`src/rtl/core_pkg.sv`:
```
// core_pkg: shared widths, reset/halt encodings and fetch state encoding for the 8-bit core.
package core_pkg;
  localparam int PC_W = 8;
  localparam int INSTR_W = 8;
  localparam logic [PC_W-1:0] RESET_PC = 8'h00;
  localparam logic [INSTR_W-1:0] HALT_INSTR = 8'hFF;
  typedef enum logic [1:0] {RUN, STALL, HALTED} fetch_state_t;
endpackage

```
`src/rtl/instr_fetch_if.sv`:
```
// instr_fetch_if: fetch <-> instr_mem / decode signal bundle.
interface instr_fetch_if #(
  parameter int PC_W = core_pkg::PC_W,
  parameter int INSTR_W = core_pkg::INSTR_W
);
  logic [PC_W-1:0] pc;
  logic [INSTR_W-1:0] instruction;
  logic stall;
  logic redirect;
  logic [PC_W-1:0] redirect_pc;
  logic [INSTR_W-1:0] instr_out;
  logic [PC_W-1:0] instr_pc;
  logic instr_valid;
  logic halted;
  modport master (
    output pc, instr_out, instr_pc, instr_valid, halted,
    input instruction, stall, redirect, redirect_pc
  );
  modport slave (
    input pc, instr_out, instr_pc, instr_valid, halted,
    output instruction, stall, redirect, redirect_pc
  );
endinterface

```
`src/rtl/instr_fetch.sv`:
```
// instr_fetch: pc owner with one-cycle in-flight tag, stall replay, redirect and halt detection.
module instr_fetch #(
  parameter int PC_W = core_pkg::PC_W,
  parameter int INSTR_W = core_pkg::INSTR_W,
  parameter logic [PC_W-1:0] RESET_PC = core_pkg::RESET_PC,
  parameter bit HALT_EN = 1'b1,
  parameter logic [INSTR_W-1:0] HALT_INSTR = core_pkg::HALT_INSTR
) (
  input logic clk,
  input logic reset_n,
  instr_fetch_if.master bus
);
  import core_pkg::*;
  localparam logic [1:0] S_RUN = RUN;
  localparam logic [1:0] S_STALL = STALL;
  localparam logic [1:0] S_HALT = HALTED;
  logic [1:0] st, st_n;
  logic [PC_W-1:0] pc, pc_n, d_pc, ipc;
  logic [INSTR_W-1:0] out;
  logic d_v, v, v_n, hlt, run, hit;
  assign hlt = st == S_HALT;
  assign run = !bus.redirect && !hlt && !bus.stall;
  assign hit = HALT_EN && d_v && bus.instruction == HALT_INSTR;
  // a stalled fetch whose data was never consumed is reissued from its tag
  always_comb begin
    st_n = bus.redirect ? S_RUN : hlt ? S_HALT : bus.stall ? S_STALL : hit ? S_HALT : S_RUN;
    pc_n = bus.redirect ? bus.redirect_pc : run ? pc + 1'b1 : (!hlt && d_v) ? d_pc : pc;
    v_n = bus.redirect || hlt ? 1'b0 : bus.stall ? v : d_v;
  end
  always_ff @(posedge clk or negedge reset_n) begin
    if (!reset_n) begin
      pc <= RESET_PC;
      d_pc <= '0;
      d_v <= 1'b0;
      out <= '0;
      ipc <= '0;
      v <= 1'b0;
      st <= S_RUN;
    end else begin
      pc <= pc_n;
      st <= st_n;
      v <= v_n;
      d_v <= run;
      if (run) begin
        d_pc <= pc;
        out <= bus.instruction;
        ipc <= d_pc;
      end
    end
  end
  assign bus.pc = pc;
  assign bus.instr_out = out;
  assign bus.instr_pc = ipc;
  assign bus.instr_valid = v;
  assign bus.halted = hlt;
endmodule

```
`src/flat_wrapper.sv`:
```
// flat-port wrapper written by rule: the top's interface ports become plain ports
module instr_fetch_flat import core_pkg::*;
#(
  parameter int PC_W = core_pkg::PC_W,
  parameter int INSTR_W = core_pkg::INSTR_W,
  parameter logic [PC_W-1:0] RESET_PC = core_pkg::RESET_PC,
  parameter bit HALT_EN = 1'b1,
  parameter logic [INSTR_W-1:0] HALT_INSTR = core_pkg::HALT_INSTR
)
  (clk, reset_n, bus_pc, bus_instr_out, bus_instr_pc, bus_instr_valid, bus_halted, bus_instruction, bus_stall, bus_redirect, bus_redirect_pc);
  instr_fetch_if #(.PC_W(PC_W), .INSTR_W(INSTR_W)) bus_i ();
  input logic clk;
  input logic reset_n;
  output wire logic [$bits(bus_i.pc)-1:0] bus_pc;
  output wire logic [$bits(bus_i.instr_out)-1:0] bus_instr_out;
  output wire logic [$bits(bus_i.instr_pc)-1:0] bus_instr_pc;
  output wire logic [$bits(bus_i.instr_valid)-1:0] bus_instr_valid;
  output wire logic [$bits(bus_i.halted)-1:0] bus_halted;
  input wire logic [$bits(bus_i.instruction)-1:0] bus_instruction;
  input wire logic [$bits(bus_i.stall)-1:0] bus_stall;
  input wire logic [$bits(bus_i.redirect)-1:0] bus_redirect;
  input wire logic [$bits(bus_i.redirect_pc)-1:0] bus_redirect_pc;
  assign bus_pc = bus_i.pc;
  assign bus_instr_out = bus_i.instr_out;
  assign bus_instr_pc = bus_i.instr_pc;
  assign bus_instr_valid = bus_i.instr_valid;
  assign bus_halted = bus_i.halted;
  assign bus_i.instruction = bus_instruction;
  assign bus_i.stall = bus_stall;
  assign bus_i.redirect = bus_redirect;
  assign bus_i.redirect_pc = bus_redirect_pc;
  instr_fetch #(.PC_W(PC_W), .INSTR_W(INSTR_W), .RESET_PC(RESET_PC), .HALT_EN(HALT_EN), .HALT_INSTR(HALT_INSTR)) u_core (.clk(clk), .reset_n(reset_n), .bus(bus_i));
endmodule
```
`config.mk`:
```
export PLATFORM = asap7
export DESIGN_NAME = instr_fetch_flat
export DESIGN_NICKNAME = d
export VERILOG_FILES = /design/src/rtl/core_pkg.sv /design/src/rtl/instr_fetch_if.sv /design/src/rtl/instr_fetch.sv /design/src/flat_wrapper.sv
export SDC_FILE = /design/constraint.sdc
export NUM_CORES = 1
export LEC_CHECK = 0
export ABC_AREA = 1
export BUFFER_PORTS_ARGS = -buffer_cell BUFx2_ASAP7_75t_R
export CAP_MARGIN = 20
export CORE_MARGIN = 1.5
export CORE_UTILIZATION = 43
export CORNER = TC
export DETAILED_ROUTE_END_ITERATION = 16
export GPL_ROUTABILITY_DRIVEN = 0
export PLACE_DENSITY = 0.66
export SYNTH_ARGS = -nofsm -noshare
export SYNTH_HDL_FRONTEND = slang
export SYNTH_SLANG_ARGS = --single-unit
```
`constraint.sdc`:
```
# times in ps, capacitances in fF
create_clock -name clk -period 250 [get_ports clk]
set_input_delay 0 -clock clk [delete_from_list [all_inputs] [get_ports clk]]
set_output_delay 0 -clock clk [all_outputs]
set_load 5 [all_outputs]
```
==> results of run 1 <==
==> where the power goes <==
part           internal, mW  switching (mW)  leakage [nW]  total (mW)
Combinational        0.0787           0.107          19.6       0.186
Sequential            0.166          0.0169          6.12       0.183
Clock                0.0471          0.0532         0.819       0.100
==> placed cells by master (no fill, tap or decap), types with 2 or more instances in the layout <==
cell type,netlist,layout
INVx2,4,4
AND2x2,9,9
AO21x1,25,25
AOI21x1,7,7
BUFx8,0,2
TIEHIx1,1,36
DFFASRHQNx1,36,36
NOR2x1,30,30
INVx1,31,31
OR2x2,2,2
AND3x1,3,3
BUFx2,2,100
NAND2x1,19,19
OA21x2,3,3
BUFx6f,3,2
XOR2x2,2,2
OAI21x1,19,19
BUFx3,4,11
==> final timing paths <==
path	start	end	slack, ps	cells after the start
worst min-delay path	bus_stall	u_core.st[0]	2	4
min in group asynchronous	reset_n	u_core.bus.pc[4]	3	3
worst max register to register	u_core.st[1]	u_core.bus.pc[1]	8	8
worst min register to register	u_core.d_v	u_core.bus.instr_valid	66	2
worst max-delay path	u_core.st[1]	u_core.bus.pc[1]	8	8
max in group asynchronous	reset_n	u_core.st[1]	211	3
==> flip-flops by register name, indices dropped and copies added, names as in the netlist <==
register and flops:
u_core.bus.instr_pc 8, u_core.d_v 1, u_core.st 2, u_core.bus.instr_out 8, u_core.bus.instr_valid 1, u_core.bus.pc 8
u_core.d_pc 8
==> kinds of logic after synthesis <==
kind of cell    share of synthesized area [%]
compound gates                           19.6
xor+xnor                                 1.66
buf+inv                                  9.31
flops                                    47.1
other cells                             0.151
simple gates                             22.2
==> what timing repair did <==
item | in CTS | in global routing
hold buffers | 50 | 0
setup endpoints to repair | 0 | 9
setup buffers | 0 | 5
endpoints found under the hold margin | 54 | 0
resized for setup | 0 | 1
==> layer usage <==
layer | vias up | share of wire (%) | global-route usage (%)
M7 | - | 0 | 0
M4 | 36 | 7.6 | 2.54
M2 | 1170 | 39 | 12.8
M1 | 890 | - | -
M5 | 0 | 4.2 | 1.99
M3 | 99 | 49 | 12.4
M6 | 0 | 0 | 0
==> layout make-up <==
class | count | area (sq um) | area share [%]
multi-input combinational | 127 | 12.6 | 31.3
tap | 58 | 1.69 | 4.21
tie | 36 | 1.57 | 3.92
sequential | 36 | 13.6 | 34.0
clock buffer | 7 | 0.714 | 1.78
timing repair buffer | 108 | 8.18 | 20.4
inverter | 37 | 1.78 | 4.43
==> tightest hold or removal path, delay by kind of cell <==
kind | cells | cell delay [ps]
buf+inv | 3 | 51
simple gates | 1 | 20
==> cell usage after synthesis <==
cell type / count / area [sq um]
DFFASRHQNx1: 36 / 13.6
INVx1: 31 / 1.36
NOR2x1: 30 / 2.62
AO21x1: 25 / 2.19
NAND2x1: 19 / 1.66
OAI21x1: 19 / 2.22
AND2x2: 9 / 0.787
AOI21x1: 7 / 0.816
BUFx3: 4 / 0.350
INVx2: 4 / 0.233
AND3x1: 3 / 0.262
BUFx6f: 3 / 0.437
OA21x2: 3 / 0.306
BUFx2: 2 / 0.146
OR2x2: 2 / 0.175
XOR2x2: 2 / 0.321
AND4x1: 1 / 0.102
AO22x2: 1 / 0.146
INVx3: 1 / 0.0729
INVx5: 1 / 0.102
NAND2x2: 1 / 0.146
NAND3x1: 1 / 0.160
NAND3x2: 1 / 0.292
NOR2x2: 1 / 0.146
OR3x1: 1 / 0.0875
TIEHIx1: 1 / 0.0437
XNOR2x2: 1 / 0.160
==> results by stage, run 1 <==
Setup path:
- The critical path contains buffers and inverters numbering 3 combined.
- Data on the critical path is required at its endpoint by 285 ps.
- The slowest stage of the critical path is the DFFASRHQNx1 cell.
- The gate family responsible for the most delay along the worst path is buffers and inverters.
- Of all nets on the critical path, the largest fanout is 24.
- The signal on the critical path passes through INVx2 -> NAND2x2 -> NAND3x2 -> BUFx6f -> AO21x1 -> OAI21x1 -> NAND2x1 -> BUFx2.
- The arrival time of the worst setup path is 276 ps.
- The delay of the slowest cell on the worst path is 65 ps.
- STA classifies the critical path endpoint as a flip-flop.
- STA classifies the critical path startpoint as a flip-flop.
- The category of the most critical setup path is flip-flop to flip-flop.

Power:
- The leakage power summed over all cells is 26.6 nW.
- The maximum ir drop on the vdd rail is 0.00280 V.
- The post-layout total power is 469 uW.
- The total power divided by cell area is ~12000 nW/um^2.

Timing:
- Across the routed clock network, the largest skew measured is 5.82 ps.
- The count of endpoints failing hold in the final timing report is 0.
- The slack of the critical path is 8.22 ps.
- After layout, the worst path uses 96.7% of the clock period.
- The final max-slew violation count was 0.
- The time the worst path needs with I/O delays and setup is 242 ps.
- Setup violations remaining at the end of the flow were counted as 0.
- For this run, the top clock speed supported by timing is 4140 MHz.
- The remaining max-slew budget at the tightest pin is 51.4%.
- At the pin with the least slew margin, the transition time is 156 ps.
- The tightest hold path in the finished design has a slack of approximately 2.5 ps.
- The setup TNS after final layout is 0 ps.
- Setup repair after global routing left no endpoint under its margin.

Route:
- The final layout contains routed wiring with a total length of 590 microns.
- The post-route antenna net violation count is 0.
- In the routed layout, each cell is associated on average with a via count of roughly 5.4.
- After detailed routing, the average wire length per cell comes to 1.44 microns.
- In this run, the number of DRC markers left after iteration 0 of detailed routing was 23.
- The detailed router placed 2195 vias in this run.
- The first-pass detailed-route iteration total is 3.
- Detailed routing placed a total of 45 microns of wire on M4.
- The wire length on M3 is 287 microns.
- The DRC violations left is 0.
- After detailed routing, the wire length on M2 is 232 microns.

Clock network:
- Clock tree synthesis inserted a total of 5 buffers.
- The clock drives 36 sinks.
- The clock transition at the registers of the reported paths is 31 ps.
- Clock tree synthesis selected as its root buffer the cell BUFx2.
- The clock tree buffer depth is 2.
- The H-tree generated during clock tree synthesis spans 2 levels.
- The clock latency reported for the late side of the worst-skew pair is 53 ps.
- The clock tree from TritonCTS is built.

Synthesis:
- The sequential share of the synthesized area is 47.1%.
- The number of synthesis warnings is 1.
- After synthesis the cells add up to 29.0 sq um.
- The distinct cell type count of the synthesized netlist is 27.
- The synthesized instance count is 210.
- The number of flip-flops and latches in the synthesized netlist is 36.
- After synthesis, the mean cell area works out to 0.138 sq um.

Layout:
- The number of antenna cells inserted is 0.
- The area growth from synthesis to layout is 38.6%.
- The number of fill cells in the layout is 372.
- The number of nets in the layout is ~370.
- In the final layout, the share of cells above drive strength 1 is between 40% and 50%.
- The final cell utilization of the core is 62.9%.
- The count of non-filler cells in the finished layout is 409.
- After routing the design area is 40.2 sq um.

GRT:
- The via count of the first global-routing pass was 2134.
- The first global-routing pass estimated 985 microns of wire.
- The global route total overflow is 0.
- The all-layer global routing usage is 6.09%.
- The maximum number of pins on one net before global-route repair is 37.

Floorplanning:
- The initial standard-cell utilization of the core is 45.4%.
- The full die area is approximately 130 sq um.
- The die outline width is 11.2 microns.
- The total area inside the core boundary comes to 63.8 sq um.
- Measured along the y axis, the die boundary spans 11.2 microns.
- 46 I/O pins were placed.
- The row count is 29.

Placed design:
- The count of buffers inserted at the top-level ports is 45.
- The estimated wirelength of the detail-placed design is 414 microns.
- In this run the cell area measured after placement is 35.4 sq um.
- The total placed cells including tap cells is 347.
- The worst setup slack after placement is between 20 and 25 ps.

Flow run:
- Across the run, the number of max-cap violations was 0.

Status:
- The run finished with clean final reports.

Min path:
- The path class of the tightest hold or removal check is input port to flip-flop.
(Power assumes the default switching activity.)
==> run 2: changes to the inputs <==
--- a/config.mk
+++ b/config.mk
@@ -8,12 +8,14 @@
 export ABC_AREA = 1
 export BUFFER_PORTS_ARGS = -buffer_cell BUFx2_ASAP7_75t_R
 export CAP_MARGIN = 20
+export CELL_PAD_IN_SITES_DETAIL_PLACEMENT = 0
+export CELL_PAD_IN_SITES_GLOBAL_PLACEMENT = 1
 export CORE_MARGIN = 1.5
 export CORE_UTILIZATION = 43
 export CORNER = TC
 export DETAILED_ROUTE_END_ITERATION = 16
 export GPL_ROUTABILITY_DRIVEN = 0
-export PLACE_DENSITY = 0.66
+export PLACE_DENSITY_LB_ADDON = 0.1
 export SYNTH_ARGS = -nofsm -noshare
 export SYNTH_HDL_FRONTEND = slang
 export SYNTH_SLANG_ARGS = --single-unit
==> run 2 against run 1 <==
Effect of this change:
- cell area shrank 1.2%
- clock-buffer cell count is the same
- first-iteration DRC count grew to 3.5 times the previous value
- utilization shrank 0.75 points
- clock skew shrank 1.5 ps
- setup slack lost 0.99 ps
- largest cell class unchanged
- largest power group unchanged
==> results by stage, run 2 (synthesis gave the netlist of run 1 again) <==
Route:
- The total via count in the routed design is 2167 (-1.3%).
- The detailed router's first-iteration violation count is 80 (+250%).
- The M2 routed wirelength after detailed routing is 235 microns (+1.3%).
- The detailed-route wire length is 584 microns (-1.0%).
- The wire length on M3 is 280 microns (-2.4%).
- The post-route antenna net violation count came to 0 (unchanged).
- After detailed routing, no signal wire sits above M5.
- The vias per cell came to 5.35 (-0.30%).
- The detail-routed net length per standard cell is 1.44 microns (about the same).
- The DRC violations left is 0 (unchanged).
- The first-pass detailed-route iteration total is 3 (unchanged).
- The routed length on M4 is 41 microns (-8.9%).

Floorplanning:
- The full die area was 126 sq um (unchanged).
- The height of the die came to 11.2 microns (unchanged).
- The initial standard-cell utilization of the core is 45.4% (unchanged).
- The total core area came to 63.8 sq um (unchanged).
- The row count is 29 (unchanged).
- The top-level port count came to 46 (unchanged).
- The die outline width is 11.2 microns (unchanged).

Clock network:
- The count of clock tree sinks is 36 (unchanged).
- The number of levels the H-tree was split into is 2 (unchanged).
- The number of clock buffers inserted by TritonCTS came to 5 (unchanged).
- The tree is rooted in a BUFx2.
- The clock latency reported for the late side of the worst-skew pair is 52 ps (about the same).
- The clock tree from TritonCTS is built.
- The clock tree buffer depth came to 2 (unchanged).
- The clock transition at the registers of the reported paths is 34 ps (+3 ps).

GRT:
- The global route total overflow is 0 (unchanged).
- The via count of the first global-routing pass was 2190 (+2.6%).
- The first-pass GRT wire length is 980 microns (-0.51%).
- The all-layer global routing usage came to 6.07% (-0.023 points).
- The maximum number of pins on one net before global-route repair is 37 (unchanged).

Timing:
- The worst clock skew is 4.35 ps (-1.47 ps).
- The tightest hold margin was 0.865 ps (-1.60 ps).
- The remaining max-slew budget at the tightest pin is 51.7% (+0.31 points).
- The time the worst path needs with I/O delays and setup was 243 ps (+0.994 ps).
- The final max-slew violation count came to 0 (unchanged).
- The achievable frequency is 4120 MHz (-0.41%).
- The number of setup violations in the final report was 0 (unchanged).
- Setup repair after global routing could not meet its margin everywhere.
- The count of endpoints failing hold in the final timing report is 0 (unchanged).
- The period utilization is 97.1% (+0.40 points).
- The measured slew at the worst slew-check pin is 155 ps (-0.986 ps).

Power:
- The power dissipated by switching net loads was 181 uW (+2.0%).
- The portion of total power attributed to combinational logic is 39.8% (+0.2 points).
- The maximum ir drop on the vdd rail is 0.00246 V (-12%).
- The post-layout total power is 464 uW (-1.2%).
- The share of total power in the clock network was 20.8% (-0.6 points).
- The switching power share of the total is 39.0% (+1.2 points).
- The register share of total power is 39.3% (+0.3 points).
- The leakage power summed over all cells is 25.7 nW (-3.3%).
- The cell-internal power came to 283 uW (-3.2%).
- The total power divided by cell area is 11700 nW/um^2 (about the same).

Layout:
- The storage element area is 13.6 sq um (unchanged).
- The ratio of cells with drive above 1 in the final layout is 39.8% (-0.69 points).
- The number of nets in the layout was 366 (-1.3%).
- The footprint of the multi-input gates came to 12.6 sq um (unchanged).
- Leaving out fill and tap cells, the most frequent cell in the layout is BUFx2.
- From synthesis to final layout, the design area changed by 37.0%.
- The number of fill cells in the layout is 378 (+1.6%).
- The final cell utilization of the core is 62.2% (-0.75 points).
- The number of antenna cells inserted is 0 (unchanged).
- Leaving out fill and tap cells, the most frequent cells in the layout are BUFx2 (102), DFFASRHQNx1 (36), TIEHIx1 (36), INVx1 (31), NOR2x1 (30).
- The count of non-filler cells in the finished layout is 405 (-0.98%).

Setup path:
- The nature of the critical path endpoint is a flip-flop.
- The arrival time of the worst setup path is 277 ps (about the same).
- The critical register-to-register path startpoint is u_core.st[0].
- The largest fanout of any net on the critical path is 10 (-58%).
- The critical path in this run is classified as flip-flop to flip-flop.
- The most critical setup path has its startpoint at u_core.st[0].
- The required time of the critical path is 284 ps (about the same).
- The worst setup path is launched from a flip-flop.

Placed design:
- The total placed cells including tap cells is 345 (-0.58%).
- The count of buffers inserted at the top-level ports came to 45 (unchanged).
- The estimated wirelength of the detail-placed design is 420 microns (+1.4%).

Min path:
- The class of the worst hold path is input port to asynchronous set/reset pin.

Status:
- The flow ran to the end, and the final reports show no timing, DRC or antenna violations.

Flow run:
- The count of maximum capacitance violations is 0 (unchanged).
[run 2: changes by cell type in the layout (fill, tap and decap cells not counted), sizes merged]
cell,delta
BUF,-5
INV,+1
[run 2: layout make-up]
class	instances	share of cell area, %
clock buffer	7	1.54
clock inverter	1	0.220
inverter	37	4.44
multi-input combinational	127	31.7
sequential	36	34.4
tap	58	4.26
tie	36	3.97
timing repair buffer	103	19.5
[run 2: power by group through the flow]
stage,combinational (mW),sequential [mW],clock [mW]
final,0.185,0.182,0.0966
after global routing,0.194,0.184,0.103
after CTS,0.184,0.183,0.0990
after detailed placement,0.166,0.188,0
after global placement,0.166,0.187,0
after floorplan,0.126,0.187,0
[run 2: routing by layer]
| metal | vias up | track usage, % |
|---|---|---|
| M6 | 0 | 0 |
| M1 | 881 | - |
| M7 | - | 0 |
| M2 | 1160 | 12.9 |
| M5 | 0 | 2.09 |
| M4 | 30 | 2.09 |
| M3 | 96 | 12.5 |
[run 2: critical path: stages, from the launching register on]
cell and delay (ps):
DFFASRHQNx1 71, NAND2x2 28, OA21x2 30, NOR2x2 26, NOR2x1 22, OAI21x1 13
BUFx2 21, NAND2x1 11
[run 2: stage by stage]
stage,cell area (sq um),setup TNS (ps),setup slack [ps]
5_1_grt,39.7,-1.27,-1.27
4_1_cts,39.6,0,5.78
2_1_floorplan,30.5,0,23.3
3_3_place_gp,35.1,0,16.9
3_5_place_dp,35.1,0,11.4
6_report,39.7,0,7.23
[run 2: worst paths after layout]
| path | end | slack, ps | depth (start not counted) |
|---|---|---|---|
| max | u_core.bus.pc[1] | 7 | 7 |
| min | u_core.bus.pc[4] | 0.9 | 3 |
| max reg2reg | u_core.bus.pc[1] | 7 | 7 |
| min reg2reg | u_core.d_pc[3] | 65 | 1 |
| max in group asynchronous | u_core.d_pc[6] | 213 | 3 |
| min in group clk | u_core.st[0] | 2 | 4 |
[run 2: what timing repair did]
item                                    4_1_cts  5_1_grt
hold buffers                                 51        0
endpoints found under the setup margin        0        4
hold endpoints to repair                     54        0
gates resized for setup                       0        1
setup buffers                                 0        1
==> run 3: changes to the inputs <==
--- a/config.mk
+++ b/config.mk
@@ -5,7 +5,6 @@
 export SDC_FILE = /design/constraint.sdc
 export NUM_CORES = 1
 export LEC_CHECK = 0
-export ABC_AREA = 1
 export BUFFER_PORTS_ARGS = -buffer_cell BUFx2_ASAP7_75t_R
 export CAP_MARGIN = 20
 export CELL_PAD_IN_SITES_DETAIL_PLACEMENT = 0
==> run 3 against run 2 <==
Effect of this change:
- final cell count decreased by 11%
- fmax decreased by 0.18%
- cell area decreased by 8.5%
- hold slack improved by 0.55 ps
- clock skew increased by 0.18 ps
- area after synthesis decreased by 9.6%
- critical path depth decreased by 2
==> results by stage, run 3 <==
Layout:
- The final cell utilization of the core came to 61.8% (-0.40 points).
- The number of nets in the layout came to 323 (-12%).
- The most common library cell in the layout ignoring fill and taps is BUFx2.
- The area growth from synthesis to layout is 38.5%.
- The footprint of the multi-input gates is 10.2 sq um (-19%).
- The ratio of cells with drive above 1 in the final layout is 47.0% (+7.3 points).
- The number of fill cells in the layout is 336 (-11%).
- In the layout the commonest cells are BUFx2 (84), DFFASRHQNx1 (36), TIEHIx1 (36), INVx1 (32).
- The storage element area is 13.6 sq um (unchanged).
- The number of antenna cells inserted is 0 (unchanged).

Power:
- The portion of total power attributed to combinational logic is 33.5% (-6.3 points).
- The power dissipated by switching net loads is 161 uW (-11%).
- The register share of total power came to 40.5% (+1.2 points).
- The share of total power in the clock network is 26.1% (+5.3 points).
- The cell-internal power was 313 uW (+11%).
- The total power divided by cell area came to 13100 nW/um^2 (+12%).
- The switching power share of the total came to 34.0% (-5.1 points).
- The leakage power summed over all cells is 24.9 nW (-3.0%).
- The maximum ir drop on the vdd rail is 0.00261 V (+6.0%).

Synthesis:
- The synthesized instance count was 180 (-14%).
- The dominant cell type by area after synthesis is DFFASRHQNx1.
- The synthesized cell area is 26.2 sq um (-9.6%).
- The sequential share of the synthesized area is 52.1% (+5.0 points).
- After synthesis, the most frequently instantiated cells are DFFASRHQNx1 (36), INVx1 (32), AO21x1 (18), OA21x2 (18), NAND2x1 (13).
- The mean instance size in the synthesized netlist is 0.146 sq um (+5.5%).
- The number of synthesis warnings is 1 (unchanged).
- Among all flip-flop cells after synthesis, the most frequent one is DFFASRHQNx1.
- Ranked by total cell area, the synthesized netlist is headed by DFFASRHQNx1 (52%), OA21x2 (7.0%), AO21x1 (6.0%).
- The cell with the most instances after synthesis is DFFASRHQNx1.
- The distinct cell type count of the synthesized netlist is 30 (+11%).
- The share of synthesized flip-flops with an asynchronous set or reset is 100% (unchanged).
- The number of flip-flops and latches in the synthesized netlist is 36 (unchanged).
- The fraction of post-synthesis cell area in the top cell type by area came to 52.1% (+5.0 points).

Timing:
- The remaining max-slew budget at the tightest pin is 51.1% (-0.61 points).
- The measured slew at the worst slew-check pin is 157 ps (+1.94 ps).
- The time the worst path needs with I/O delays and setup was 243 ps (+0.429 ps).
- The period utilization was 97.3% (+0.17 points).
- The setup TNS after final layout came to 0 ps (unchanged).
- Setup repair after global routing left no endpoint under its margin.
- The tightest hold margin is 1.42 ps (+0.552 ps).
- The count of endpoints failing hold in the final timing report was 0 (unchanged).
- The number of setup violations in the final report is 0 (unchanged).
- The achievable frequency is 4110 MHz (-0.18%).
- The final max-slew violation count is 0 (unchanged).
- The worst clock skew is 4.54 ps (+0.183 ps).

GRT:
- The all-layer global routing usage is 5.97% (-0.095 points).
- The global route total overflow was 0 (unchanged).
- The via count of the first global-routing pass was 1900 (-13%).
- The first-pass GRT wire length came to 862 microns (-12%).
- The maximum number of pins on one net before global-route repair is 37 (unchanged).

Route:
- The detail-routed net length per standard cell is 1.52 microns (+5.4%).
- The post-route antenna net violation count is 0 (unchanged).
- The M2 routed wirelength after detailed routing is 202 microns (-14%).
- The DRC violations left came to 0 (unchanged).
- The first-pass detailed-route iteration total is 3 (unchanged).
- The total via count in the routed design was 2092 (-3.5%).
- The vias per cell is 5.81 (+8.6%).
- The routed length on M4 is 62 microns (+51%).
- The detailed router's first-iteration violation count was 51 (-36%).
- The wire length on M3 was 246 microns (-12%).
- The detailed-route wire length is 547 microns (-6.3%).

Clock network:
- The clock tree buffer depth is 2 (unchanged).
- The library cell used as clock root buffer is BUFx2.
- The count of clock tree sinks came to 36 (unchanged).
- The clock transition at the registers of the reported paths is 33 ps (about the same).
- The clock latency reported for the late side of the worst-skew pair came to 52 ps (about the same).
- The number of setup buffers added after CTS is 0 (unchanged).
- The number of clock buffers inserted by TritonCTS came to 5 (unchanged).
- The number of levels the H-tree was split into is 2 (unchanged).
- The number of gates given a new drive strength after cts is 0 (unchanged).
- TritonCTS built the clock tree.

Floorplanning:
- The initial standard-cell utilization of the core is 44.6% (-0.81 points).
- The total core area came to 58.8 sq um (-7.9%).
- The full die area came to 117 sq um (-7.1%).
- The height of the die was 10.8 microns (-3.6%).
- The top-level port count is 46 (unchanged).
- The row count was 28 (-3.4%).
- The die outline width is 10.8 microns (-3.6%).

Flow run:
- The count of maximum capacitance violations is 0 (unchanged).

Setup path:
- The largest fanout of any net on the critical path is 5 (-5).
- STA classifies the critical path endpoint as a flip-flop.
- The category of the most critical setup path is flip-flop to flip-flop.
- The required time of the critical path is 300 ps (+16 ps).
- STA classifies the critical path startpoint as a flip-flop.
- The arrival time of the worst setup path is 293 ps (+16 ps).

Status:
- The flow ran to the end, and the final reports show no timing, DRC or antenna violations.

Placed design:
- The count of buffers inserted at the top-level ports is 45 (unchanged).
- The estimated wirelength of the detail-placed design came to 399 microns (-5.0%).

Min path:
- The worst hold path belongs to the class input port to asynchronous set/reset pin.
[run 3: changes by cell type in the layout (fill, tap and decap cells not counted), sizes merged, moves of 5 or more]
cell | previous run | this run
AO21 | 25 | 18
BUF | 110 | 97
NAND2 | 20 | 13
NOR2 | 31 | 2
OA21 | 3 | 18
OAI21 | 19 | 2
OR2 | 2 | 7
[run 3: logic make-up after synthesis]
logic type                count (synthesis)  synth area share [%]
buffers and inverters                    43                  8.79
DFF                                      36                  52.1
xor gates and xnor gates                  3                  1.89
and+or+nand+nor                          41                  14.1
AOI/OAI and AO/OA                        56                  23.0
other                                     1                 0.167
[run 3: area by class of cell]
type | count | area share, %
flip-flops and latches | 36 | 37.6
multi-input cells | 100 | 28.1
repair buffers | 89 | 18.4
well taps | 56 | 4.50
inverters | 35 | 4.42
tie cells | 36 | 4.34
clock buffers | 8 | 2.61
[run 3: per-layer routing]
metal / vias up / global-route usage [%]
M7: - / 0
M6: 0 / 0
M5: 2 / 2.60
M4: 37 / 2.62
M3: 132 / 11.6
M2: 1127 / 12.5
M1: 794 / -
[run 3: stage by stage]
| stage | power, mW | setup slack, ps | cells | cell area, sq um |
|---|---|---|---|---|
| after global placement | 0.348 | 9.68 | 318 | 32.9 |
| final | 0.474 | 6.80 | 360 | 36.3 |
| after CTS | 0.477 | 4.65 | 358 | 36.2 |
| after global routing | 0.490 | 2.33 | 360 | 36.3 |
| after floorplan | 0.306 | 3.66 | 215 | 27.7 |
| after detailed placement | 0.348 | 8.43 | 318 | 32.9 |
[run 3: worst max-delay path, stage by stage (launching register included)]
cell	delay, ps
DFFASRHQNx1	72
OR4x2	55
OR4x1	45
XNOR2x1	23
AO21x1	20
AO22x2	26
[run 3: path summary, 6_finish.rpt]
path | start | to | slack (ps) | cells after the start
hold / removal | reset_n | u_core.bus.instr_pc[1] | 1 | 3
min in group clk | bus_stall | u_core.st[0] | 4 | 3
setup reg to reg | u_core.bus.pc[3] | u_core.bus.pc[7] | 7 | 5
setup / recovery | u_core.bus.pc[3] | u_core.bus.pc[7] | 7 | 5
max in group asynchronous | reset_n | u_core.bus.instr_out[2] | 213 | 3
hold reg to reg | u_core.d_pc[5] | u_core.d_pc[5] | 61 | 1
[run 3: power by group through the flow]
stage               Clock, mW  Sequential (mW)  Combinational [mW]
global placement            0            0.197               0.151
floorplan                   0            0.197               0.110
finish                  0.124            0.192               0.159
global route            0.130            0.193               0.167
detailed placement          0            0.197               0.151
CTS                     0.125            0.192               0.160
[run 3: timing repair]
item / 4_1_cts / 5_1_grt
hold endpoints to repair: 54 / 2
endpoints found under the setup margin: 0 / 1
hold buffers: 32 / 2
